<file path="src/rtl/chunk_row_burster_if.sv">
// Row-descriptor and burst-command streams of chunk_row_burster.
// master: row producer / cmd consumer; slave: the burster.
interface chunk_row_burster_if #(
   parameter int GBW    = 32,
   parameter int VSIZE  = 16,
   parameter int LEN_BW = 16,
   parameter int BMAX   = 8
);
   localparam int V_BW = $clog2(VSIZE);
   localparam int BBW  = $clog2(BMAX);

   logic              row_rdy;
   logic              row_ack;
   logic [GBW-1:0]    i_row_linear;
   logic              i_row_islast;
   logic [V_BW-1:0]   i_row_pad;
   logic [LEN_BW-1:0] i_row_len;

   logic              cmd_rdy;
   logic              cmd_ack;
   logic [GBW-1:0]    o_cmd_addr;
   logic [BBW-1:0]    o_cmd_len;
   logic [V_BW-1:0]   o_cmd_pad;
   logic              o_cmd_rowlast;
   logic              o_cmd_islast;

   modport master (
      output row_rdy, i_row_linear, i_row_islast,
      output i_row_pad, i_row_len, cmd_ack,
      input  row_ack, cmd_rdy, o_cmd_addr, o_cmd_len,
      input  o_cmd_pad, o_cmd_rowlast, o_cmd_islast
   );

   modport slave (
      input  row_rdy, i_row_linear, i_row_islast,
      input  i_row_pad, i_row_len, cmd_ack,
      output row_ack, cmd_rdy, o_cmd_addr, o_cmd_len,
      output o_cmd_pad, o_cmd_rowlast, o_cmd_islast
   );
endinterface

</file>
<file path="src/rtl/chunk_row_burster.sv">
// Splits row descriptors into bursts that never cross a BMAX-vector boundary.
// Ports: i_clk, i_rst (async active-low), bus (row in / cmd out, slave side).
module chunk_row_burster #(
   parameter int GBW    = 32,
   parameter int VSIZE  = 16,
   parameter int LEN_BW = 16,
   parameter int BMAX   = 8
) (
   input  logic                 i_clk,
   input  logic                 i_rst,
   chunk_row_burster_if.slave   bus
);
   localparam int V_BW = $clog2(VSIZE);
   localparam int BBW  = $clog2(BMAX);
   localparam int CW   = LEN_BW + 1;

   typedef enum logic {S_IDLE, S_BUSY} state_t;

   state_t            state_q, state_d;
   logic [GBW-1:0]    addr_q;
   logic [LEN_BW-1:0] remain_q;
   logic              islast_q;
   logic [V_BW-1:0]   pad_q;

   logic [CW-1:0]     room, need, blen;
   logic              rowlast;
   logic              take, step;

   // room to the next aligned boundary is 1..BMAX
   always_comb begin
      room    = CW'(BMAX) - CW'(addr_q[BBW-1:0]);
      need    = CW'(remain_q) + CW'(1);
      rowlast = (need <= room);
      blen    = rowlast ? need : room;
   end

   always_comb begin
      state_d = state_q;
      take    = 1'b0;
      step    = 1'b0;
      unique case (state_q)
         S_IDLE: begin
            if (bus.row_rdy) begin
               take    = 1'b1;
               state_d = S_BUSY;
            end
         end
         S_BUSY: begin
            if (bus.cmd_ack) begin
               if (!rowlast) begin
                  step = 1'b1;
               end else if (bus.row_rdy) begin
                  // next row loads on the final ack: no bubble
                  take = 1'b1;
               end else begin
                  state_d = S_IDLE;
               end
            end
         end
         default: state_d = S_IDLE;
      endcase
   end

   always_ff @(posedge i_clk or negedge i_rst) begin
      if (!i_rst) begin
         state_q <= S_IDLE;
      end else begin
         state_q <= state_d;
      end
   end

   always_ff @(posedge i_clk or negedge i_rst) begin
      if (!i_rst) begin
         addr_q   <= '0;
         remain_q <= '0;
         islast_q <= 1'b0;
         pad_q    <= '0;
      end else if (take) begin
         addr_q   <= bus.i_row_linear;
         remain_q <= bus.i_row_len;
         islast_q <= bus.i_row_islast;
         pad_q    <= bus.i_row_pad;
      end else if (step) begin
         addr_q   <= addr_q + GBW'(blen);
         remain_q <= remain_q - LEN_BW'(blen);
         pad_q    <= '0;
      end
   end

   // gate with reset so a held row_rdy is not acked during reset
   assign bus.row_ack       = take & i_rst;
   assign bus.cmd_rdy       = (state_q == S_BUSY);
   assign bus.o_cmd_addr    = addr_q;
   assign bus.o_cmd_len     = BBW'(blen - CW'(1));
   assign bus.o_cmd_pad     = pad_q;
   assign bus.o_cmd_rowlast = rowlast;
   assign bus.o_cmd_islast  = rowlast & islast_q;
endmodule

</file>
<file path="src/flat_wrapper.sv">
// flat-port wrapper written by rule: the top's interface ports become plain ports
module chunk_row_burster_flat 
#(
   parameter int GBW    = 32,
   parameter int VSIZE  = 16,
   parameter int LEN_BW = 16,
   parameter int BMAX   = 8
)
  (i_clk, i_rst, bus_row_rdy, bus_i_row_linear, bus_i_row_islast, bus_i_row_pad, bus_i_row_len, bus_cmd_ack, bus_row_ack, bus_cmd_rdy, bus_o_cmd_addr, bus_o_cmd_len, bus_o_cmd_pad, bus_o_cmd_rowlast, bus_o_cmd_islast);
  chunk_row_burster_if #(.GBW(GBW), .VSIZE(VSIZE), .LEN_BW(LEN_BW), .BMAX(BMAX)) bus_i ();
  input  logic i_clk;
  input  logic i_rst;
  input wire logic [$bits(bus_i.row_rdy)-1:0] bus_row_rdy;
  input wire logic [$bits(bus_i.i_row_linear)-1:0] bus_i_row_linear;
  input wire logic [$bits(bus_i.i_row_islast)-1:0] bus_i_row_islast;
  input wire logic [$bits(bus_i.i_row_pad)-1:0] bus_i_row_pad;
  input wire logic [$bits(bus_i.i_row_len)-1:0] bus_i_row_len;
  input wire logic [$bits(bus_i.cmd_ack)-1:0] bus_cmd_ack;
  output wire logic [$bits(bus_i.row_ack)-1:0] bus_row_ack;
  output wire logic [$bits(bus_i.cmd_rdy)-1:0] bus_cmd_rdy;
  output wire logic [$bits(bus_i.o_cmd_addr)-1:0] bus_o_cmd_addr;
  output wire logic [$bits(bus_i.o_cmd_len)-1:0] bus_o_cmd_len;
  output wire logic [$bits(bus_i.o_cmd_pad)-1:0] bus_o_cmd_pad;
  output wire logic [$bits(bus_i.o_cmd_rowlast)-1:0] bus_o_cmd_rowlast;
  output wire logic [$bits(bus_i.o_cmd_islast)-1:0] bus_o_cmd_islast;
  assign bus_i.row_rdy = bus_row_rdy;
  assign bus_i.i_row_linear = bus_i_row_linear;
  assign bus_i.i_row_islast = bus_i_row_islast;
  assign bus_i.i_row_pad = bus_i_row_pad;
  assign bus_i.i_row_len = bus_i_row_len;
  assign bus_i.cmd_ack = bus_cmd_ack;
  assign bus_row_ack = bus_i.row_ack;
  assign bus_cmd_rdy = bus_i.cmd_rdy;
  assign bus_o_cmd_addr = bus_i.o_cmd_addr;
  assign bus_o_cmd_len = bus_i.o_cmd_len;
  assign bus_o_cmd_pad = bus_i.o_cmd_pad;
  assign bus_o_cmd_rowlast = bus_i.o_cmd_rowlast;
  assign bus_o_cmd_islast = bus_i.o_cmd_islast;
  chunk_row_burster #(.GBW(GBW), .VSIZE(VSIZE), .LEN_BW(LEN_BW), .BMAX(BMAX)) u_core (.i_clk(i_clk), .i_rst(i_rst), .bus(bus_i));
endmodule
</file>
<file path="config.mk">
export PLATFORM = ihp-sg13g2
export DESIGN_NAME = chunk_row_burster_flat
export DESIGN_NICKNAME = d
export VERILOG_FILES = /design/src/rtl/chunk_row_burster_if.sv /design/src/rtl/chunk_row_burster.sv /design/src/flat_wrapper.sv
export SDC_FILE = /design/constraint.sdc
export NUM_CORES = 1
export LEC_CHECK = 0
export ABC_CLOCK_PERIOD_IN_PS = 2700
export BUFFER_PORTS_ARGS = -buffer_cell sg13g2_buf_2
export CORE_MARGIN = 24
export CORE_UTILIZATION = 33
export DETAILED_ROUTE_END_ITERATION = 8
export HOLD_SLACK_MARGIN = 0.15
export PLACE_DENSITY_LB_ADDON = 0.1
export SYNTH_ARGS = -nofsm -noshare
export SYNTH_HDL_FRONTEND = slang
export SYNTH_SLANG_ARGS = --single-unit
export TNS_END_PERCENT = 30
</file>
<file path="constraint.sdc">
create_clock -name i_clk -period 2.7 [get_ports i_clk]
set_input_delay 0.405 -clock i_clk [delete_from_list [all_inputs] [get_ports i_clk]]
set_output_delay 0.405 -clock i_clk [all_outputs]
set_load 0.01 [all_outputs]
</file>
<file path="ihp-sg13g2_excerpts/config.mk">
# Some lines of ihp-sg13g2/config.mk
# The design's config.mk overrides what is set with ?=.
export DONT_USE_CELLS += \
sg13g2_lgcp_1 \
sg13g2_sighold \
sg13g2_slgcp_1 \
sg13g2_dfrbp_2
export IO_PLACER_V ?= Metal2
export IO_PLACER_H ?= Metal3
export CORE_MARGIN ?= 17.5
export PLACE_DENSITY ?= 0.65
export MIN_ROUTING_LAYER    ?= Metal2
export MAX_ROUTING_LAYER    ?= Metal5
</file>
<file path="ihp-sg13g2_excerpts/tech.lef">
# Some lines of ihp-sg13g2/lef/sg13g2_tech.lef
LAYER Metal2
  TYPE ROUTING ;
  DIRECTION VERTICAL ;
  PITCH 0.48 ;
  WIDTH 0.20 ;
END Metal2
LAYER Metal3
  TYPE ROUTING ;
  DIRECTION HORIZONTAL ;
  PITCH 0.42 ;
  WIDTH 0.20 ;
END Metal3
LAYER Metal4
  TYPE ROUTING ;
  DIRECTION VERTICAL ;
  PITCH 0.48 ;
  WIDTH 0.20 ;
END Metal4
LAYER Metal5
  TYPE ROUTING ;
  DIRECTION HORIZONTAL ;
  PITCH 0.42 ;
  WIDTH 0.20 ;
END Metal5
# Some lines of ihp-sg13g2/lef/sg13g2_stdcell.lef
SITE CoreSite
  CLASS CORE ;
  SIZE 0.48 BY 3.78 ;
END CoreSite
</file>
<file path="ihp-sg13g2_excerpts/setRC.tcl">
# Some lines of ihp-sg13g2/setRC.tcl
# kohm/um and pF/um, for estimates until the routed wires are extracted.
set_layer_rc -layer Metal2 -resistance 2.53519E-03 -capacitance 1.69121E-04
set_layer_rc -layer Metal3 -resistance 1.54329E-03 -capacitance 1.82832E-04
set_layer_rc -layer Metal4 -resistance 6.31424E-04 -capacitance 1.66454E-04
set_layer_rc -layer Metal5 -resistance 6.84051E-04 -capacitance 8.57431E-05
set_wire_rc -signal -resistance 2.07259E-03 -capacitance 1.73072E-04
set_wire_rc -clock -resistance 2.48603E-03 -capacitance 1.44812E-04
</file>
<file path="ihp-sg13g2_excerpts/cells.lib">
/* An excerpt, not the whole library; the values are those that the flow read. Cells: for some kinds
   of gate, the type with the most total area after synthesis of run 1. It also covers part of the
   worst setup path after synthesis of run 1. Delay tables are given for some arcs of that path, cut
   to the rows and columns near its slews and loads. Of an arc's conditions, only those that set its
   delay on the path are kept. Further tables are examples, with their first few index points only.
   Everything else is left out. */
/* ihp-sg13g2/lib/sg13g2_stdcell_typ_1p20V_25C.lib */
library (sg13g2_stdcell_typ_1p20V_25C) {
  delay_model : table_lookup;
  capacitive_load_unit (1,pf);
  leakage_power_unit : "1pW";
  time_unit : "1ns";
  voltage_unit : "1V";
  nom_temperature : 25;
  nom_voltage : 1.2;
  operating_conditions (sg13g2_stdcell_typ_1p20V_25C) {
    process : 1;
    temperature : 25;
    voltage : 1.2;
  }
  power_lut_template (POWER_7x7ds1) {
    variable_1 : input_transition_time;
    variable_2 : total_output_net_capacitance;
  }
  lu_table_template (TIMING_DELAY_7x7ds1) {
    variable_1 : input_net_transition;
    variable_2 : total_output_net_capacitance;
  }
  power_lut_template (passive_POWER_7x1ds1) {
    variable_1 : input_transition_time;
  }
  cell (sg13g2_a221oi_1) {
    area : 14.5152;
    pin (Y) {
      direction : "output";
      function : "!((A1*A2)+(B1*B2)+C1)";
      max_capacitance : 0.3;
      timing () {
        related_pin : "A1";
        timing_sense : negative_unate;
        timing_type : combinational;
        when : "(A2 * B1 * !B2 * !C1)";
        cell_rise (TIMING_DELAY_7x7ds1) {
          index_1 ("0.0186, 0.0966");
          index_2 ("0.001, 0.0234");
          values ( \
            "0.10679, 0.30735", \
            "0.135137, 0.3378" \
          );
        }
      }
    }
    pin (A1) {
      direction : "input";
      capacitance : 0.00296655;
    }
    pin (A2) {
      direction : "input";
      capacitance : 0.00300247;
    }
    pin (B1) {
      direction : "input";
      capacitance : 0.00292453;
    }
    pin (B2) {
      direction : "input";
      capacitance : 0.00302059;
    }
    pin (C1) {
      direction : "input";
      capacitance : 0.0028559;
    }
  }
  cell (sg13g2_buf_2) {
    area : 9.072;
    pin (X) {
      direction : "output";
      function : "A";
      max_capacitance : 0.6;
      timing () {
        related_pin : "A";
        timing_sense : positive_unate;
        timing_type : combinational;
        cell_rise (TIMING_DELAY_7x7ds1) {
          index_1 ("0.0186, 0.0966, 0.174");
          index_2 ("0.001, 0.0468, 0.078");
          values ( \
            "0.0560683, 0.126202, 0.169967", \
            "0.0935084, 0.164723, 0.20844", \
            "0.117733, 0.190429, 0.234213" \
          );
        }
      }
    }
    pin (A) {
      direction : "input";
      capacitance : 0.00261926;
    }
  }
  cell (sg13g2_dfrbpq_1) {
    area : 48.9888;
    cell_leakage_power : 510.516;
    pin (Q) {
      direction : "output";
      function : "IQ";
      max_capacitance : 0.3;
    }
    pin (CLK) {
      direction : "input";
      capacitance : 0.00276968;
      internal_power () {
        rise_power (passive_POWER_7x1ds1) {
          index_1 ("0.0186, 0.0966");
          values ( \
            "0.0110468, 0.0106605" \
          );
        }
      }
    }
    pin (D) {
      direction : "input";
      capacitance : 0.00141962;
    }
    pin (RESET_B) {
      direction : "input";
      capacitance : 0.00508666;
    }
    ff (IQ,IQN) {
      clear : "RESET_B'";
      clocked_on : "CLK";
      next_state : "D";
    }
  }
  cell (sg13g2_nand2_1) {
    area : 7.2576;
    cell_leakage_power : 81.2456;
    pin (Y) {
      direction : "output";
      function : "!(A*B)";
      max_capacitance : 0.3;
    }
    pin (A) {
      direction : "input";
      capacitance : 0.00288593;
    }
    pin (B) {
      direction : "input";
      capacitance : 0.00297812;
    }
  }
  cell (sg13g2_nor3_1) {
    area : 9.072;
    pin (Y) {
      direction : "output";
      function : "!(A+B+C)";
      max_capacitance : 0.3;
      timing () {
        related_pin : "C";
        timing_sense : negative_unate;
        timing_type : combinational;
        cell_fall (TIMING_DELAY_7x7ds1) {
          index_1 ("0.0186, 0.0966");
          index_2 ("0.001, 0.0234, 0.039");
          values ( \
            "0.0238641, 0.073307, 0.106512", \
            "0.0474234, 0.119443, 0.155677" \
          );
        }
      }
    }
    pin (A) {
      direction : "input";
      capacitance : 0.00301098;
    }
    pin (B) {
      direction : "input";
      capacitance : 0.00302226;
    }
    pin (C) {
      direction : "input";
      capacitance : 0.00289876;
    }
  }
  cell (sg13g2_o21ai_1) {
    area : 9.072;
    cell_leakage_power : 126.64;
    pin (Y) {
      direction : "output";
      function : "!((A1+A2)*B1)";
      max_capacitance : 0.3;
      timing () {
        related_pin : "A2";
        timing_sense : negative_unate;
        timing_type : combinational;
        cell_rise (TIMING_DELAY_7x7ds1) {
          index_1 ("0.0186, 0.0966");
          index_2 ("0.001, 0.0234");
          values ( \
            "0.0584838, 0.216364", \
            "0.0878974, 0.251992" \
          );
        }
      }
      internal_power () {
        related_pin : "B1";
        rise_power (POWER_7x7ds1) {
          index_1 ("0.0186, 0.0966");
          index_2 ("0.001, 0.0234, 0.039");
          values ( \
            "0.00172614, 0.00224959, 0.00224182", \
            "0.00156982, 0.00200902, 0.00204874" \
          );
        }
      }
    }
    pin (A1) {
      direction : "input";
      capacitance : 0.00337155;
    }
    pin (A2) {
      direction : "input";
      capacitance : 0.0033406;
    }
    pin (B1) {
      direction : "input";
      capacitance : 0.00320963;
    }
  }
  cell (sg13g2_xor2_1) {
    area : 14.5152;
    cell_leakage_power : 184.817;
    pin (X) {
      direction : "output";
      function : "(A^B)";
      max_capacitance : 0.3;
    }
    pin (A) {
      direction : "input";
      capacitance : 0.00574527;
    }
    pin (B) {
      direction : "input";
      capacitance : 0.00513561;
    }
  }
}
</file>
# Cells and area after synthesis of run 1, for the excerpt's cell types
synth_cells_by_type:
  columns: ["cell_type", "n", "total_area_um2"]
  rows:
  - ["dfrbpq_1", 54, 2645.4]
  - ["o21ai_1", 50, 453.6]
  - ["xor2_1", 30, 435.5]
  - ["nand2_1", 58, 420.9]
  - ["buf_2", 16, 145.2]
  - ["nor3_1", 3, 27.2]
  - ["a221oi_1", 1, 14.5]
  - ["types not in the excerpt (24)", 193, 1973.7]
  - ["all cells", 405, 6116.0]

# Worst setup path after synthesis of run 1, arc by arc
# Ideal clock, no wire load.
synth_path_start:
  path_kind: "register to output"
  launch_clock_arrival_ns: 0.0000
synth_arcs:
  columns: ["cell_type", "pins", "edges", "input_slew_ns", "fanout", "load_cap_pF", "arc_delay_ns"]
  rows:
  - ["dfrbpq_1", "CLK -> Q", "rise -> rise", 0.0000, 7, 0.0262, 0.2201]
  - ["buf_2", "A -> X", "rise -> rise", 0.1142, 10, 0.0328, 0.1486]
  - ["nor3_1", "C -> Y", "rise -> fall", 0.0786, 1, 0.0032, 0.0484]
  - ["o21ai_1", "A2 -> Y", "fall -> rise", 0.0386, 1, 0.0031, 0.0810]
  - ["nand3b_1", "C -> Y", "rise -> fall", 0.0704, 1, 0.0030, 0.0892]
  - ["a221oi_1", "A1 -> Y", "fall -> rise", 0.0580, 3, 0.0104, 0.2056]
  - ["o21ai_1", "A1 -> Y", "rise -> fall", 0.1976, 6, 0.0168, 0.1779]
  - ["nor2_1", "B -> Y", "fall -> rise", 0.1326, 1, 0.0039, 0.0838]
  - ["buf_4", "A -> X", "rise -> rise", 0.0709, 10, 0.0273, 0.1205]
  - ["buf_2", "A -> X", "rise -> rise", 0.0459, 10, 0.0331, 0.1186]
  - ["and2_1", "B -> X", "rise -> rise", 0.0780, 1, 0.0100, 0.1223]
synth_capture:
  t_arrival_ns: 1.4163
  t_required_ns: 2.2950
  setup_slack_ns: 0.8787

==> summary.md, run 1 <==
| Metric | Value |
|---|---|
| Outcome | `completed` |
| Clock tree buffer depth | `2` |
| Worst slew pin tran | `0.454 ns` |
| DR vias/cell | `5.84` |
| Commonest non-fill, non-tap cell in the layout | `buf_2` |
| Iter 0 DRT Violations | `107` |
| Vias | `3100` |
| CTS sink count | `54` |
| Crit share post-route | `87.4%` |
| Worst Path Required | `2.30 ns` |
| Gpl congestion | `0.527` |
| Synth cell types | `31` |
| Post-cts resize count | `0` |
| Post-synthesis register bit count | `54` |
| Post-Syn Area | `0.00612 mm2` |
| Most frequent cells in the layout | `buf_2 (102), nand2_1 (58), dfrbpq_1 (54), o21ai_1 (50), buf_1 (41)` |
| Core Region | `approximately 0.018 mm2` |
| Fin nets | `588` |
| Clock skew | `0.00721 ns` |
| CTS tree | `built` |
| Endpoint type of the worst setup path | `primary output` |
| Setup bufs post-CTS | `0` |
| Cells after synthesis | `slightly above 400` |
| Syn Nets | `between 400 and 500` |
| Global-route wire length before repair | `about 22 mm` |
| Initial Util | `34.0%` |
| N_diodes | `0` |
| Rel. slew slack | `81.9%` |
| Min Tclk post-route | `around 2.4 ns` |
| ANT nets after route | `0` |
| Die area | `about 0.034 mm2` |
| Max-slew violation count | `0` |
| Die H | `184 um` |
| Pleak | `699 nW` |
| Vias in the first global route | `approximately 3300` |
| Peak Freq | `roughly 0.42 GHz` |
| Initial antenna violation count | `0` |
| GRT Total Usage | `roughly 5.7%` |
| Rows | `35` |
| TritonCTS Buffers | `9` |
| Final setup violation count | `0` |
| Drt first pass iters | `4` |
| Maximum VDD drop | `between 3000 and 4000 uV` |
| Largest net degree at the start of global routing | `9` |
| Cts hold-fix bufs | `0` |
| N_taps | `0` |
| WS Path Type | `flop to primary output` |
| H-tree levels | `3` |
| Final Hold Viols | `0` |
| Drt total wl | `between 10 and 15 mm` |
| I/O pin count | `100` |
| CP arrival | `slightly below 2 ns` |
| Root Driver | `buf_4` |
| Pwr dens | `roughly 390 mW/mm2` |
| Clk Latency, worst-skew pair | `between 0.2 and 0.25 ns` |
| Overflow left after global routing | `0` |
| Hold WC Path Type | `flop to flop` |
| P&R area growth vs syn | `17.1%` |
| Critical-path maximum fanout | `8` |
| CP Launch Type | `flop` |
| Post-route DRC | `0` |
| Final Util | `39.8%` |
| Sequential fraction of the synthesis area | `43.3%` |
| Post-DP HPWL | `between 10 and 15 mm` |
| PortBufs | `99` |
| Final setup TNS | `0 ns` |
| DIE WIDTH | `184 um` |
| Synth Area per Inst | `roughly 15 um2` |
| Max_cap viols | `0` |
| Ys Warns | `1` |
| Per-cell routed wire length | `27.0 um` |
| Proportion of layout cells with a drive suffix above 1 | `21.5%` |
| Clk slew on worst S/H paths | `0.05 ns` |
| RSZ-0062 raised after global routing | `no` |
| Pins over their fanout limit | `0` |
## Yosys cell counts
cell,instances,area share (%)
xnor2_1,9,2.1
a22oi_1,10,1.8
mux2_1,4,1.2
nor4_1,4,0.71
nand2_1,58,6.9
buf_1,5,0.59
a21o_1,3,0.62
a21oi_1,15,2.2
buf_8,4,1.5
nor2_1,27,3.2
xor2_1,30,7.1
o21ai_1,50,7.4
nand4_1,17,3.0
inv_1,11,0.98
and2_1,15,2.2
and3_2,2,0.42
nand3b_1,2,0.42
or2_1,6,0.89
dfrbpq_1,54,43
nand2b_1,8,1.2
and4_2,1,0.27
and4_1,6,1.4
nand3_1,28,4.2
a221oi_1,1,0.24
or3_1,3,0.62
buf_2,16,2.4
and3_1,5,1.0
nor3_1,3,0.44
nor2b_1,3,0.44
buf_4,3,0.71
or4_1,2,0.47
## logic make-up (layout without fill, tap and decap cells)
logic type | after synthesis | in the layout | synth area share (%)
muxes | 4 | 4 | 1.19
xor gates and xnor gates | 39 | 39 | 9.26
DFF | 54 | 54 | 43.3
AOI/OAI and AO/OA | 79 | 79 | 12.3
and+or+nand+nor | 190 | 190 | 27.8
buffers and inverters | 39 | 165 | 6.20
## critical path: stages (launching register included)
cell,delay [ns]
dfrbpq_1,0.19
buf_1,0.12
buf_1,0.17
nand2b_1,0.07
a21oi_1,0.07
or3_1,0.14
a221oi_1,0.26
o21ai_1,0.22
nor2_1,0.23
and2_1,0.16
buf_2,0.09
## sequential cells by signal, summed over array words and instances, names as in the netlist
signal                 cells
u_core.bus.o_cmd_addr     32
u_core.remain_q           16
u_core.bus.o_cmd_pad       4
u_core.bus.cmd_rdy         1
u_core.islast_q            1
## worst paths after layout
| path | from | to | slack (ns) | depth (start not counted) |
|---|---|---|---|---|
| setup / recovery | u_core.remain_q[0] | bus_row_ack | 0.34 | 10 |
| hold / removal | u_core.bus.o_cmd_pad[0] | u_core.bus.o_cmd_pad[0] | 0.31 | 2 |
| setup reg to reg | u_core.remain_q[0] | u_core.bus.o_cmd_pad[3] | 0.49 | 13 |
| hold reg to reg | u_core.bus.o_cmd_pad[0] | u_core.bus.o_cmd_pad[0] | 0.31 | 2 |
| max in group asynchronous | i_rst | u_core.bus.o_cmd_addr[26] | 1.54 | 4 |
| min in group asynchronous | i_rst | u_core.remain_q[12] | 0.57 | 2 |
## through the flow
| stage | hold slack (ns) | std cells | cell area [um2] | total power (W) | worst slack [ns] |
|---|---|---|---|---|---|
| 5_1_grt | 0.299 | 531 | 7160 | 0.00293 | 0.121 |
| 2_1_floorplan | 0.281 | 405 | 6120 | 0.00220 | 0.879 |
| 3_3_place_gp | 0.292 | 520 | 7020 | 0.00248 | 0.603 |
| 3_5_place_dp | 0.296 | 520 | 7020 | 0.00249 | 0.505 |
| 4_1_cts | 0.302 | 531 | 7160 | 0.00279 | 0.306 |
| 6_report | 0.308 | 531 | 7160 | 0.00277 | 0.340 |
## cell type report
class | count | area [um2]
Multi-Input combinational cell | 312 | 3090
Inverter | 11 | 59.9
Fill cell | 1182 | 10800
Clock inverter | 2 | 10.9
Timing Repair Buffer | 143 | 1220
Clock buffer | 9 | 131
Sequential cell | 54 | 2650
## report_power, final
group	internal [W]	total (W)	switching [W]
sequential	0.00146	0.00165	0.000190
combinational	0.000389	0.000810	0.000421
clock	0.000126	0.000303	0.000177
total	0.00198	0.00277	0.000787
## per-layer routing
layer   GRT usage, %  wire length (um)
Metal5             0                 0
Metal4             0                55
Metal3          9.57              6680
Metal2          13.8              7590
Note: power is estimated with default switching activity, not from simulation.
==> run 2: changes to the inputs <==
- CORE_MARGIN: 24 -> 25
==> summary.md, run 2 (synthesis results as in run 1) <==
| Metric | Value |
|---|---|
| Min Tclk post-route | `2.42 ns (+0.0586 ns)` |
| Reg2reg setup slack | `0.37 ns (-0.12 ns)` |
| Clock power frac | `11.2% (+0.3 points)` |
| Initial antenna violation count | `0 (unchanged)` |
| Pwr dens | `388 mW/mm2 (+0.50%)` |
| Peak Freq | `0.413 GHz (-2.4%)` |
| Final Util | `40.0% (+0.15 points)` |
| ANT nets after route | `0 (unchanged)` |
| Iter 0 DRT Violations | `152 (+42%)` |
| P_int | `0.00198 W (about the same)` |
| Max-slew violation count | `0 (unchanged)` |
| I/O pin count | `100 (unchanged)` |
| Per-cell routed wire length | `27.6 um (+2.3%)` |
| CP arrival | `2.01 ns (+0.05 ns)` |
| Routing usage on Metal3 | `9.51% (-0.063 points)` |
| P&R area growth vs syn | `17.1% (about the same)` |
| Max_cap viols | `0 (unchanged)` |
| GRT Total Usage | `5.79% (+0.070 points)` |
| Psw | `0.000803 W (+1.9%)` |
| Metal2 Use GR | `14.1% (+0.35 points)` |
| Largest register FFs | `32 (unchanged)` |
| Post-DP HPWL | `11.9 mm (+1.8%)` |
| N_diodes | `0 (unchanged)` |
| Die area | `0.0346 mm2 (+2.2%)` |
| Logic gate share of total power | `29.1% (-0.2 points)` |
| WS Path Type | `flop to primary output` |
| Proportion of layout cells with a drive suffix above 1 | `20.9% (-0.60 points)` |
| Cts hold-fix bufs | `0 (unchanged)` |
| Rows | `35 (unchanged)` |
| Largest net degree at the start of global routing | `9 (unchanged)` |
| PortBufs | `99 (unchanged)` |
| Setup bufs post-CTS | `0 (unchanged)` |
| Global-route wire length before repair | `22.3 mm (+2.2%)` |
| Vias | `3121 (+0.68%)` |
| Drt first pass iters | `4 (unchanged)` |
| Most frequent cells in the layout | `buf_2 (99), nand2_1 (58), dfrbpq_1 (54), o21ai_1 (50), buf_1 (45)` |
| Die H | `186 um (+1.1%)` |
| Outcome | `completed` |
| GR Layer Usage Metal4 | `0.0262% (+0.026 points)` |
| N_taps | `0 (unchanged)` |
| Hold WC Path Type | `flop to flop` |
| CTS tree | `built` |
| Maximum VDD drop | `4980 uV (+35%)` |
| Crit share post-route | `89.6% (+2.2 points)` |
| Net Sw Frac | `28.9% (+0.40 points)` |
| Endpoint type of the worst setup path | `primary output` |
| Clock skew | `0.00744 ns (+0.000223 ns)` |
| Post-cts resize count | `0 (unchanged)` |
| Root Driver | `buf_4` |
| Grt peak-use layer | `Metal2` |
| Clock tree buffer depth | `2 (unchanged)` |
| Worst slew pin tran | `0.442 ns (-0.0124 ns)` |
| Pins over their fanout limit | `0 (unchanged)` |
| Worst Path Required | `2.30 ns (about the same)` |
| Post-route DRC | `0 (unchanged)` |
| DIE WIDTH | `186 um (+1.1%)` |
| Hold slack | `0.309 ns (+0.00106 ns)` |
| Clk slew on worst S/H paths | `0.05 ns (about the same)` |
| Pleak | `690 nW (-1.2%)` |
| TritonCTS Buffers | `9 (unchanged)` |
| RSZ-0062 raised after global routing | `no` |
| Final setup TNS | `0 ns (unchanged)` |
| CP Launch Type | `flop` |
| FF+latch area | `0.00265 mm2 (unchanged)` |
| Final setup violation count | `0 (unchanged)` |
| H-tree levels | `3 (unchanged)` |
| DR vias/cell | `5.87 (+0.49%)` |
| Final Hold Viols | `0 (unchanged)` |
| CTS sink count | `54 (unchanged)` |
| Area occupied by multi-input gates | `0.00309 mm2 (unchanged)` |
| Critical-path maximum fanout | `7 (-1)` |
| Commonest non-fill, non-tap cell in the layout | `buf_2` |
| Initial Util | `34.2% (+0.12 points)` |
| Core Region | `0.0179 mm2 (-0.35%)` |
| Drt total wl | `14.7 mm (+2.5%)` |
| Gpl congestion | `0.513 (-2.6%)` |
| Clk Latency, worst-skew pair | `0.24 ns (about the same)` |
| # fillers | `1193 (+0.93%)` |
| Overflow left after global routing | `0 (unchanged)` |
| Vias in the first global route | `3344 (+1.5%)` |
| Rel. slew slack | `82.4% (+0.49 points)` |
| Seq pwr share | `59.7% (about the same)` |
| Fin nets | `589 (+0.17%)` |
-- run 2: cell types whose count changed in the layout (fill, tap and decap cells not counted), sizes merged --
cell	previous run	this run
buf	152	153
-- run 2: per-stage QoR --
| stage | instance area (um2) | setup slack [ns] | power (W) | cells |
|---|---|---|---|---|
| floorplan | 6120 | 0.879 | 0.00220 | 405 |
| finish | 7160 | 0.281 | 0.00278 | 532 |
| CTS | 7160 | 0.259 | 0.00281 | 532 |
| global route | 7160 | 0.0234 | 0.00296 | 532 |
| global placement | 7020 | 0.486 | 0.00249 | 521 |
| detailed placement | 7020 | 0.384 | 0.00250 | 521 |
-- run 2: path summary, 6_finish.rpt --
path	startpoint	end	cells after the start
worst max-delay path	u_core.remain_q[1]	bus_row_ack	10
worst min-delay path	u_core.bus.o_cmd_pad[2]	u_core.bus.o_cmd_pad[2]	2
worst max register to register	u_core.remain_q[1]	u_core.bus.o_cmd_addr[21]	13
worst min register to register	u_core.bus.o_cmd_pad[2]	u_core.bus.o_cmd_pad[2]	2
max in group asynchronous	i_rst	u_core.remain_q[8]	4
min in group asynchronous	i_rst	u_core.bus.o_cmd_addr[21]	1
-- run 2: worst max-delay path: stages (launching register included) --
cell	delay [ns]
dfrbpq_1	0.22
buf_1	0.15
buf_1	0.17
inv_1	0.11
a22oi_1	0.10
o21ai_1	0.07
a221oi_1	0.26
o21ai_1	0.25
nor2_1	0.22
and2_1	0.15
buf_2	0.09
-- run 2: power by group through the flow --
stage	clock [W]	combinational (W)	sequential [W]
after floorplan	0	0.000546	0.00165
after global placement	0	0.000811	0.00168
after detailed placement	0	0.000816	0.00168
after CTS	0.000330	0.000819	0.00166
after global routing	0.000355	0.000907	0.00170
final	0.000312	0.000809	0.00166
-- run 2: cell type report --
type | count | area share (%)
Multi-Input combinational cell | 312 | 43.2
Timing Repair Buffer | 144 | 17.1
Clock inverter | 2 | 0.152
Inverter | 11 | 0.836
Clock buffer | 9 | 1.82
Sequential cell | 54 | 36.9
-- run 2: metal layers --
metal   routed length, um  share of wire, %
Metal5                  0                 0
Metal4                211               1.4
Metal3               6660                45
Metal2               7800                53
